File: src/rtl/turn_sequencer.sv
// Two-player turn scheduler: accepts one move per turn, issues the target pixel x to the
// active player, waits for its turn_done, then hands over. Optional WAIT timeout: TURN_TIMEOUT_EN.
module turn_sequencer #(
  parameter int NUM_TILES      = 10,
  parameter int TILE_W         = 64,
  parameter int X_ORIGIN       = 0,
  parameter int TIMEOUT_CYCLES = 1 << 24
) (
  input  logic       clk,
  input  logic       rst,
  input  logic       move_valid,
  input  logic [2:0] move_steps,
  output logic       move_ready,
  output logic       cur_player,
  output logic [9:0] player1_pos_x,
  output logic       player1_pos_valid,
  input  logic       player1_turn_done,
  output logic [9:0] player2_pos_x,
  output logic       player2_pos_valid,
  input  logic       player2_turn_done,
  output logic [3:0] player1_tile,
  output logic [3:0] player2_tile,
  output logic       game_over,
  output logic       winner,
  output logic       timeout_err
);

  typedef enum logic [2:0] {S_IDLE, S_ISSUE, S_WAIT, S_SWITCH, S_DONE} state_e;

  localparam logic [3:0] LAST_TILE = 4'(NUM_TILES - 1);

  state_e     state_q, state_d;
  logic       cur_player_q, cur_player_d;
  logic [3:0] p1_tile_q, p1_tile_d, p2_tile_q, p2_tile_d;
  logic [9:0] p1_pos_x_q, p1_pos_x_d, p2_pos_x_q, p2_pos_x_d;
  logic       p1_valid_q, p1_valid_d, p2_valid_q, p2_valid_d;
  logic       move_ready_q, move_ready_d;
  logic       game_over_q, game_over_d;
  logic       winner_q, winner_d;
  logic       timeout_err_q, timeout_err_d;

  logic [3:0] active_tile;
  logic       active_done;
  logic [4:0] tile_sum;
  logic [3:0] new_tile;
  logic [9:0] new_x;

`ifdef TURN_TIMEOUT_EN
  localparam int CNT_W = (TIMEOUT_CYCLES > 1) ? $clog2(TIMEOUT_CYCLES) : 1;
  logic [CNT_W-1:0] wait_cnt_q, wait_cnt_d;
`else
  logic unused_timeout_cfg;
  assign unused_timeout_cfg = (TIMEOUT_CYCLES > 0);
`endif

  always_comb begin
    // NOTE: every _d gets a default before the case so no path leaves it unassigned (no latches).
    state_d       = state_q;
    cur_player_d  = cur_player_q;
    p1_tile_d     = p1_tile_q;
    p2_tile_d     = p2_tile_q;
    p1_pos_x_d    = p1_pos_x_q;
    p2_pos_x_d    = p2_pos_x_q;
    p1_valid_d    = 1'b0;
    p2_valid_d    = 1'b0;
    game_over_d   = game_over_q;
    winner_d      = winner_q;
    timeout_err_d = 1'b0;
`ifdef TURN_TIMEOUT_EN
    wait_cnt_d    = wait_cnt_q;
`endif

    active_tile = cur_player_q ? p2_tile_q : p1_tile_q;
    active_done = cur_player_q ? player2_turn_done : player1_turn_done;
    tile_sum    = {1'b0, active_tile} + {2'b00, move_steps};
    new_tile    = (tile_sum >= {1'b0, LAST_TILE}) ? LAST_TILE : tile_sum[3:0];
    new_x       = 10'(X_ORIGIN + int'(new_tile) * TILE_W);

    unique case (state_q)
      // move_ready is high only in IDLE, so move_valid here is the full handshake
      S_IDLE: begin
        if (move_valid) begin
          if (move_steps != 3'd0) begin
            if (cur_player_q) begin
              p2_tile_d  = new_tile;
              p2_pos_x_d = new_x;
              p2_valid_d = 1'b1;
            end else begin
              p1_tile_d  = new_tile;
              p1_pos_x_d = new_x;
              p1_valid_d = 1'b1;
            end
            state_d = S_ISSUE;
          end else begin
            state_d = S_SWITCH;
          end
        end
      end
      S_ISSUE: begin
        state_d = S_WAIT;
`ifdef TURN_TIMEOUT_EN
        wait_cnt_d = '0;
`endif
      end
      S_WAIT: begin
        if (active_done) begin
          state_d = S_SWITCH;
`ifdef TURN_TIMEOUT_EN
        end else if (wait_cnt_q == CNT_W'(TIMEOUT_CYCLES - 1)) begin
          timeout_err_d = 1'b1;
          state_d       = S_SWITCH;
        end else begin
          wait_cnt_d = wait_cnt_q + 1'b1;
`endif
        end
      end
      S_SWITCH: begin
        if (active_tile == LAST_TILE) begin
          game_over_d = 1'b1;
          winner_d    = cur_player_q;
          state_d     = S_DONE;
        end else begin
          cur_player_d = ~cur_player_q;
          state_d      = S_IDLE;
        end
      end
      S_DONE:  state_d = S_DONE;
      default: state_d = S_IDLE;
    endcase

    move_ready_d = (state_d == S_IDLE);
  end

  always_ff @(posedge clk) begin
    // NOTE: state registers use non-blocking assignments so every flop samples pre-edge values.
    if (rst) begin
      state_q       <= S_IDLE;
      cur_player_q  <= 1'b0;
      p1_tile_q     <= '0;
      p2_tile_q     <= '0;
      p1_pos_x_q    <= 10'(X_ORIGIN);
      p2_pos_x_q    <= 10'(X_ORIGIN);
      p1_valid_q    <= 1'b0;
      p2_valid_q    <= 1'b0;
      move_ready_q  <= 1'b1;
      game_over_q   <= 1'b0;
      winner_q      <= 1'b0;
      timeout_err_q <= 1'b0;
`ifdef TURN_TIMEOUT_EN
      wait_cnt_q    <= '0;
`endif
    end else begin
      state_q       <= state_d;
      cur_player_q  <= cur_player_d;
      p1_tile_q     <= p1_tile_d;
      p2_tile_q     <= p2_tile_d;
      p1_pos_x_q    <= p1_pos_x_d;
      p2_pos_x_q    <= p2_pos_x_d;
      p1_valid_q    <= p1_valid_d;
      p2_valid_q    <= p2_valid_d;
      move_ready_q  <= move_ready_d;
      game_over_q   <= game_over_d;
      winner_q      <= winner_d;
      timeout_err_q <= timeout_err_d;
`ifdef TURN_TIMEOUT_EN
      wait_cnt_q    <= wait_cnt_d;
`endif
    end
  end

  assign move_ready        = move_ready_q;
  assign cur_player        = cur_player_q;
  assign player1_pos_x     = p1_pos_x_q;
  assign player2_pos_x     = p2_pos_x_q;
  assign player1_pos_valid = p1_valid_q;
  assign player2_pos_valid = p2_valid_q;
  assign player1_tile      = p1_tile_q;
  assign player2_tile      = p2_tile_q;
  assign game_over         = game_over_q;
  assign winner            = winner_q;
  assign timeout_err       = timeout_err_q;

endmodule
File: config.mk
export PLATFORM = ihp-sg13g2
export DESIGN_NAME = turn_sequencer
export DESIGN_NICKNAME = d
export VERILOG_FILES = /design/src/rtl/turn_sequencer.sv
export SDC_FILE = /design/constraint.sdc
export NUM_CORES = 1
export LEC_CHECK = 0
export BUFFER_PORTS_ARGS = -buffer_cell sg13g2_buf_2
export CORE_MARGIN = 24
export CORE_UTILIZATION = 40
export DETAILED_ROUTE_END_ITERATION = 6
export PLACE_DENSITY = 0.65
export SETUP_SLACK_MARGIN = 0.02
export SLEW_MARGIN = 20
export SYNTH_ARGS = -nofsm -noshare
export SYNTH_HDL_FRONTEND = slang
export SYNTH_SLANG_ARGS = --single-unit
File: constraint.sdc
create_clock -name clk -period 1.56 [get_ports clk]
set_input_delay 0.078 -clock clk [delete_from_list [all_inputs] [get_ports clk]]
set_output_delay 0.078 -clock clk [all_outputs]
set_load 0.005 [all_outputs]
* Word level (Yosys, flattened, before mapping) *
Cells that the tools add are included.

storage, ports and cells
  bits in registers = 17
  bits of input ports = 8
  output and inout port bits = 35
  word-level logic and storage cells = 39

operators by class
  add/subtract/negate cells = 1
  $lt $le $gt $ge = 1
  equal/unequal tests = 5
  muxes and demuxes = 10
  bitwise logic cells = 5
  reduce and logical (&&, ||, !) cells = 8

operators by type and width
  kind                                                 number
  case mux 3 bit (5 select lines)                      1
  two-way mux 3 bit                                    3
  two-way mux 4 bit                                    2
  AND reduction 4 bit                                  2
  == test 3 x 2 -> 1 bit, second input constant        2
  zero test 3 bit                                      2
  adder 4 x 3 -> 5 bit                                 1
  >= comparator 5 x 4 -> 1 bit, second input constant  1
  NOT 1 bit                                            5
  == test 4 bit, second input constant                 1
  AND reduction 2 bit                                  2
  OR reduction 4 bit                                   1
  == test 3 x 1 -> 1 bit, second input constant        1
  == test 3 bit, second input constant                 1
  two-way mux 1 bit                                    3
  nonzero test 3 bit                                   1
  two-way mux 2 bit                                    1

* Longest topological paths before layout *
Gate-level depths: netlist (run 1).

  depth in word-level cells = 5
  mapped depth = 7
  mapped depth without buffers = 6

* Worst setup path before layout (run 1) *
No wires, ideal clock.

  path type = register to register
  start point = reg cur_player_q, in the netlist cur_player
  end point = reg p2_tile_q[1], in the netlist player2_tile[1]
  setup time = 0.126 ns
  arrival = 0.984 ns
  data required time = 1.434 ns
  setup slack = 0.450 ns
  cell stages (with the launch flop) = 7
  path buffers = 0
  period minus slack after synthesis = 1.110 ns
  cell sequence = dfrbpq_1 mux2_1 xor2_1 nand2b_1 a221oi_1 nand3_1 a21oi_1

on the way
  longest elaborated chain between the ends = 4
  elaborated cells on any way between the ends = 5
  those cells by class = add/sub: 1; order compare: 1; mux: 2; reduce/logical: 1

ends and longest elaborated chain
  item                          RTL line  RTL
  from (decl)                   33        logic cur_player_q, cur_player_d;
  from (signal assigned)        154       cur_player_q <= cur_player_d;
  two-way mux 4 bit             73        active_tile = cur_player_q ? p2_tile_q : p1_tile_q;
  adder 4 x 3 -> 5 bit          75        tile_sum = {1'b0, active_tile} + {2'b00, move_steps};
  >= comparator 5 x 4 -> 1 bit  76        new_tile = (tile_sum >= {1'b0, LAST_TILE}) ? LAST_TILE : tile_sum[3:0];
  two-way mux 4 bit             76
  to (signal assigned)          156       p2_tile_q <= p2_tile_d;
  to (decl)                     34        logic [3:0] p1_tile_q, p1_tile_d, p2_tile_q, p2_tile_d;

Parallel ways exist; a longest one is shown, timed or not.
A chain may end at the register's enable or synchronous reset.

* Worst setup path in the final report (run 1) *
  start point = reg cur_player_q, in the netlist cur_player
  end point = reg p2_tile_q[2], in the netlist player2_tile[2]

Same word-level chain as after synthesis.

==> metrics.txt, run 1 <==
Total Routing Usage GR=4.44%; Critical Path RT=1.62 ns; fin crit period=1.30 ns; post-DR vias/cell=5.20; initial antenna violation count=0; die height=119 µm; Layout Skew=0.00330 ns; dominant cells by area after synthesis=dfrbpq_1 41%, buf_1 8.2%, a21oi_1 6.3%, nand2_1 5.0%, mux2_1 3.6%; Crit Path Max Fanout=7; # clock sinks=17; Pleak=around 160 nW; half-perimeter wire length after placement=3600 µm; # setup viols final=0; max-cap viol count=0; Setup Buffers After CTS=0; outcome=finished, final reports clean; area grow syn2layout=19.1%; largest net degree at the start of global routing=9; core area=0.00483 mm²; n_taps=0; #FFs+latches synth=17; Worst Setup End Kind=register; Port Buffers=29; commonest non-fill, non-tap cell in the layout=buf_2; sequential area share after synthesis=roughly two fifths; Worst VDD drop=4350 µV; initial core utilization=between 40% and 50%; total power=1.03 mW; final WL=around 4300 µm; setup TNS=0 ns; area share of xor/xnor cells in the synthesized design=2.15%; Hold Crit Class=primary input to register; area of the multi-input gates=927 µm²; final hold viol count=0; Cells after Synth=144; Netlist cell types=27; mux cell area share after synthesis=under 10%; first-pass GRT wire length=between 6000 and 7000 µm; via count=993; H-tree depth=2; Die ar.=0.0142 mm²; most frequent cells in the layout=29 x buf_2, 17 x dfrbpq_1, 17 x tiehi; Final ANT Viol Nets=0; fin. max-slew vios=0; syn avg cell area=14.1 µm²; Least-Margin Pin Slew=0.234 ns; FP Rows=18; worst path arrival time=1.36 ns; post-CTS sizing=0; PD cells=roughly 430 mW/mm²; DR pass1 iterations=4; pins over their fanout limit=0; fraction of layout cells with a size suffix above 1=19.9%; clk slew on worst S/H paths=0.04 ns; synthesized cell area=0.00202 mm²; Horiz. Die Dim=119 µm; # DRC=0; # IOs=43; critical path class=register to register; relative slew slack=90.7%; Filler cells=307; Clk Tree Root Cell=buf_4; CTS tree=built; simple-gate share of the synthesized area=between 20% and 30%; vias in the first global route=1021; Final Cycle Share=83.5%; DR WL/cell=22.4 µm; clock buffer depth=2; YS warnings=1; final core utilization=roughly half; CP startpoint kind=register; Synth top area share=between 40% and 50%; largest family of logic cells by synthesized area=simple AND/OR/NAND/NOR gates; global route overflow=0; hold buffer count at cts=0; # nets final=around 200; unrepaired setup endpoints after global routing=false; Max Clk Rate=between 0.7 and 0.8 GHz; later-pin clock latency in the skew report=0.19 ns; ANT cells=0; CTS Buf Count=5; dominant cell type by area after synthesis=dfrbpq_1; Initial DRC Count=56; Compound-Gate Fraction of Synth Area=14.2%; GPL Wtd Cong=between 0.5 and 0.6; total area of sequential cells=between 800 and 900 µm²
[metrics by stage]
| step | setup WS (ns) | std cells | hold WS (ns) | cell area (µm²) |
|---|---|---|---|---|
| global placement | 0.315 | 183 | 0.232 | 2320 |
| CTS | 0.271 | 191 | 0.0343 | 2410 |
| global route | 0.140 | 191 | 0.0443 | 2410 |
| detailed placement | 0.292 | 183 | 0.229 | 2320 |
| floorplan | 0.450 | 172 | 0.137 | 2230 |
| finish | 0.257 | 191 | 0.0404 | 2410 |
[worst max-delay path, cell delays in order (launching register included)]
cell and delay (ns):
dfrbpq_1 0.25, buf_1 0.16, nand3_1 0.15, a21oi_2 0.11, o21ai_1 0.12, xnor2_1 0.14, or3_1 0.17, a21oi_1 0.08
[Yosys cell counts (all sizes together)]
cell / count
buf: 24
dfrbpq: 17
a21oi: 15
nand2: 14
nor2: 12
o21ai: 8
inv: 7
nor3: 6
nor2b: 5
nor4: 5
mux2: 4
nand2b: 4
a22oi: 3
and2: 3
nand3: 3
nand3b: 3
or3: 3
a221oi: 2
xnor2: 2
a21o: 1
tiehi: 1
tielo: 1
xor2: 1
[path summary, 6_finish.rpt]
kind | start | endpoint | slack (ns) | depth (start not counted)
worst min-delay path | rst | state_q[0] | 0.04 | 2
worst min register to register | state_q[2] | state_q[1] | 0.31 | 1
worst max-delay path | cur_player | player2_tile[2] | 0.26 | 7
worst max register to register | cur_player | player2_tile[2] | 0.26 | 7
[cells by family (layout without fill, tap and decap cells)]
group,count (synthesis),count (layout)
xor+xnor,3,3
flops,17,17
simple gates,58,58
compound gates,29,29
buf+inv,31,50
mux,4,4
other cells,2,30
[routing by layer]
metal	global-route usage, %	routed length (µm)
Metal2	11.8	2300
Metal3	6.61	1880
Metal4	0	91
Metal5	0	0
[report_power, final]
| part | internal [mW] | switching (mW) | total (mW) |
|---|---|---|---|
| clock network | 0.123 | 0.102 | 0.225 |
| registers | 0.621 | 0.0208 | 0.642 |
| logic | 0.0705 | 0.0881 | 0.159 |
[flip-flops by register name, summed over array words and instances (netlist names)]
name               cells
state_q                3
player2_tile           4
player2_pos_valid      1
game_over              1
player1_pos_valid      1
move_ready             1
player1_pos_x          4
winner                 1
cur_player             1
[final cells by class]
cell class                      count  area share [%]
Timing Repair Buffer               35            12.7
Clock buffer                        5            3.01
Tie cell                           30            9.03
Multi-Input combinational cell     94            38.5
Inverter                            7            1.58
Clock inverter                      3           0.677
Sequential cell                    17            34.5
(Power assumes the default switching activity.)
==> run 2, diff against run 1 <==
Clock period 1.56 ns to 1.2 ns, I/O delays scaled along.
==> metrics.txt, run 2 (same netlist as run 1, synthesis figures left out) <==
Crit Path Max Fanout=7; Max Clk Rate=just over 0.8 GHz; Final ANT Viol Nets=0; crit path buf inv count=1; CP max-delay cell=dfrbpq_2; die height=119 µm; # nets final=213; fin crit period=1.22 ns; final WL=4800 µm; Worst Setup End Kind=register; unrepaired setup endpoints after global routing=true; Die ar.=0.0142 mm²; most frequent cells in the layout=32 x buf_2, 17 x tiehi, 17 x buf_1; half-perimeter wire length after placement=3870 µm; clock buffer depth=2; violated checks=setup timing; GPL Wtd Cong=0.506; critical path class=register to register; largest net degree at the start of global routing=9; sequential share of power=about 60%; setup ws final=-0.0159 ns; pins over their fanout limit=0; worst path arrival time=1.27 ns; commonest non-fill, non-tap cell in the layout=buf_2; CTS tree=built; Sw Share=21.6%; Total Routing Usage GR=4.79%; CTS Buf Count=5; H-tree depth=2; initial antenna violation count=0; DR WL/cell=between 20 and 25 µm; # clock sinks=17; Hold Crit Class=primary input to register; Filler cells=around 290; final hold viol count=0; Critical Path RT=1.25 ns; combinational group share of total power=17.8%; CP top delay family=compound AO/OA/AOI/OAI gates; fraction of layout cells with a size suffix above 1=23.8%; relative slew slack=between 80% and 90%; Final Cycle Share=101%; via count=roughly 1100; Clk Tree Root Cell=buf_4; DR pass1 iterations=4; final core utilization=52.9%; FP Rows=18; Metal2 WL=2630 µm; core area=roughly 0.0048 mm²; hold buffer count at cts=0; PD cells=535 mW/mm²; # DRC=0; Least-Margin Pin Slew=0.276 ns; CP peak stage delay=0.22 ns; # setup viols final=2; Layout Skew=~0.0052 ns; Internal=about 1.1 mW; DR WL Metal4=120 µm; Worst VDD drop=3430 µV; fin. max-slew vios=0; Port Buffers=29; ANT cells=0; FF-to-FF setup slack=-0.02 ns; CP startpoint kind=register; first-pass GRT wire length=7500 µm; Metal3 routed WL=2060 µm; Net Sw Power=slightly below 300 µW; Initial DRC Count=60; area grow syn2layout=26.3%; Clk network pwr share=21.9%; max-cap viol count=0; n_taps=0; crit path cell chain=buf_1 > nand3_1 > a21oi_2 > o21ai_1 > xnor2_1 > or3_1 > a21oi_1; WHS=0.0507 ns; initial core utilization=approximately two fifths; Horiz. Die Dim=119 µm; Pleak=152 nW; global route overflow=0; post-DR vias/cell=5.32; # IOs=43; vias in the first global route=1112; outcome=complete, but fails checks; later-pin clock latency in the skew report=around 0.18 ns; clk slew on worst S/H paths=0.04 ns
[run 2: power groups by stage]
stage	logic [mW]	registers [mW]	clock network (mW)
3_5_place_dp	0.225	0.834	0
4_1_cts	0.233	0.825	0.310
6_report	0.244	0.826	0.299
5_1_grt	0.275	0.829	0.338
3_3_place_gp	0.220	0.832	0
2_1_floorplan	0.149	0.835	0
[run 2: final timing paths]
check	startpoint	end	cells after the start
max	cur_player	player1_pos_x[8]	7
min	rst	winner	2
max reg2reg	cur_player	player1_pos_x[8]	7
min reg2reg	game_over	game_over	2
[run 2: metrics by stage]
step	cell area, µm²	instances	worst slack [ns]	setup TNS [ns]	total power, mW
after floorplan	2230	172	0.0900	0	0.985
after global placement	2380	191	0.0444	0	1.05
after detailed placement	2380	191	-0.00406	-0.00668	1.06
after CTS	2510	203	0.0179	0	1.37
after global routing	2560	206	-0.132	-0.462	1.44
final	2560	206	-0.0159	-0.0244	1.37
[run 2: routing by layer]
layer,vias up,part of all wire (%),global-route usage (%)
Metal5,-,0,0
Metal1,579,-,-
Metal4,0,2.5,0
Metal2,487,55,12.7
Metal3,29,43,7.14
[run 2: what timing repair did]
action | in CTS | in global routing
hold endpoints to repair | 0 | 0
gates resized for setup | 2 | 8
pin swaps | 3 | 5
setup buffers | 4 | 3
endpoints found under the setup margin | 8 | 12
gates cloned | 0 | 0
[run 2: area by class of cell]
cell class | instances | area (µm²) | share of cell area [%]
Clock buffer | 5 | 72.6 | 2.84
Sequential cell | 17 | 838 | 32.8
Inverter | 7 | 38.1 | 1.49
Multi-Input combinational cell | 94 | 947 | 37.0
Clock inverter | 3 | 16.3 | 0.638
Tie cell | 30 | 218 | 8.51
Timing Repair Buffer | 50 | 428 | 16.7
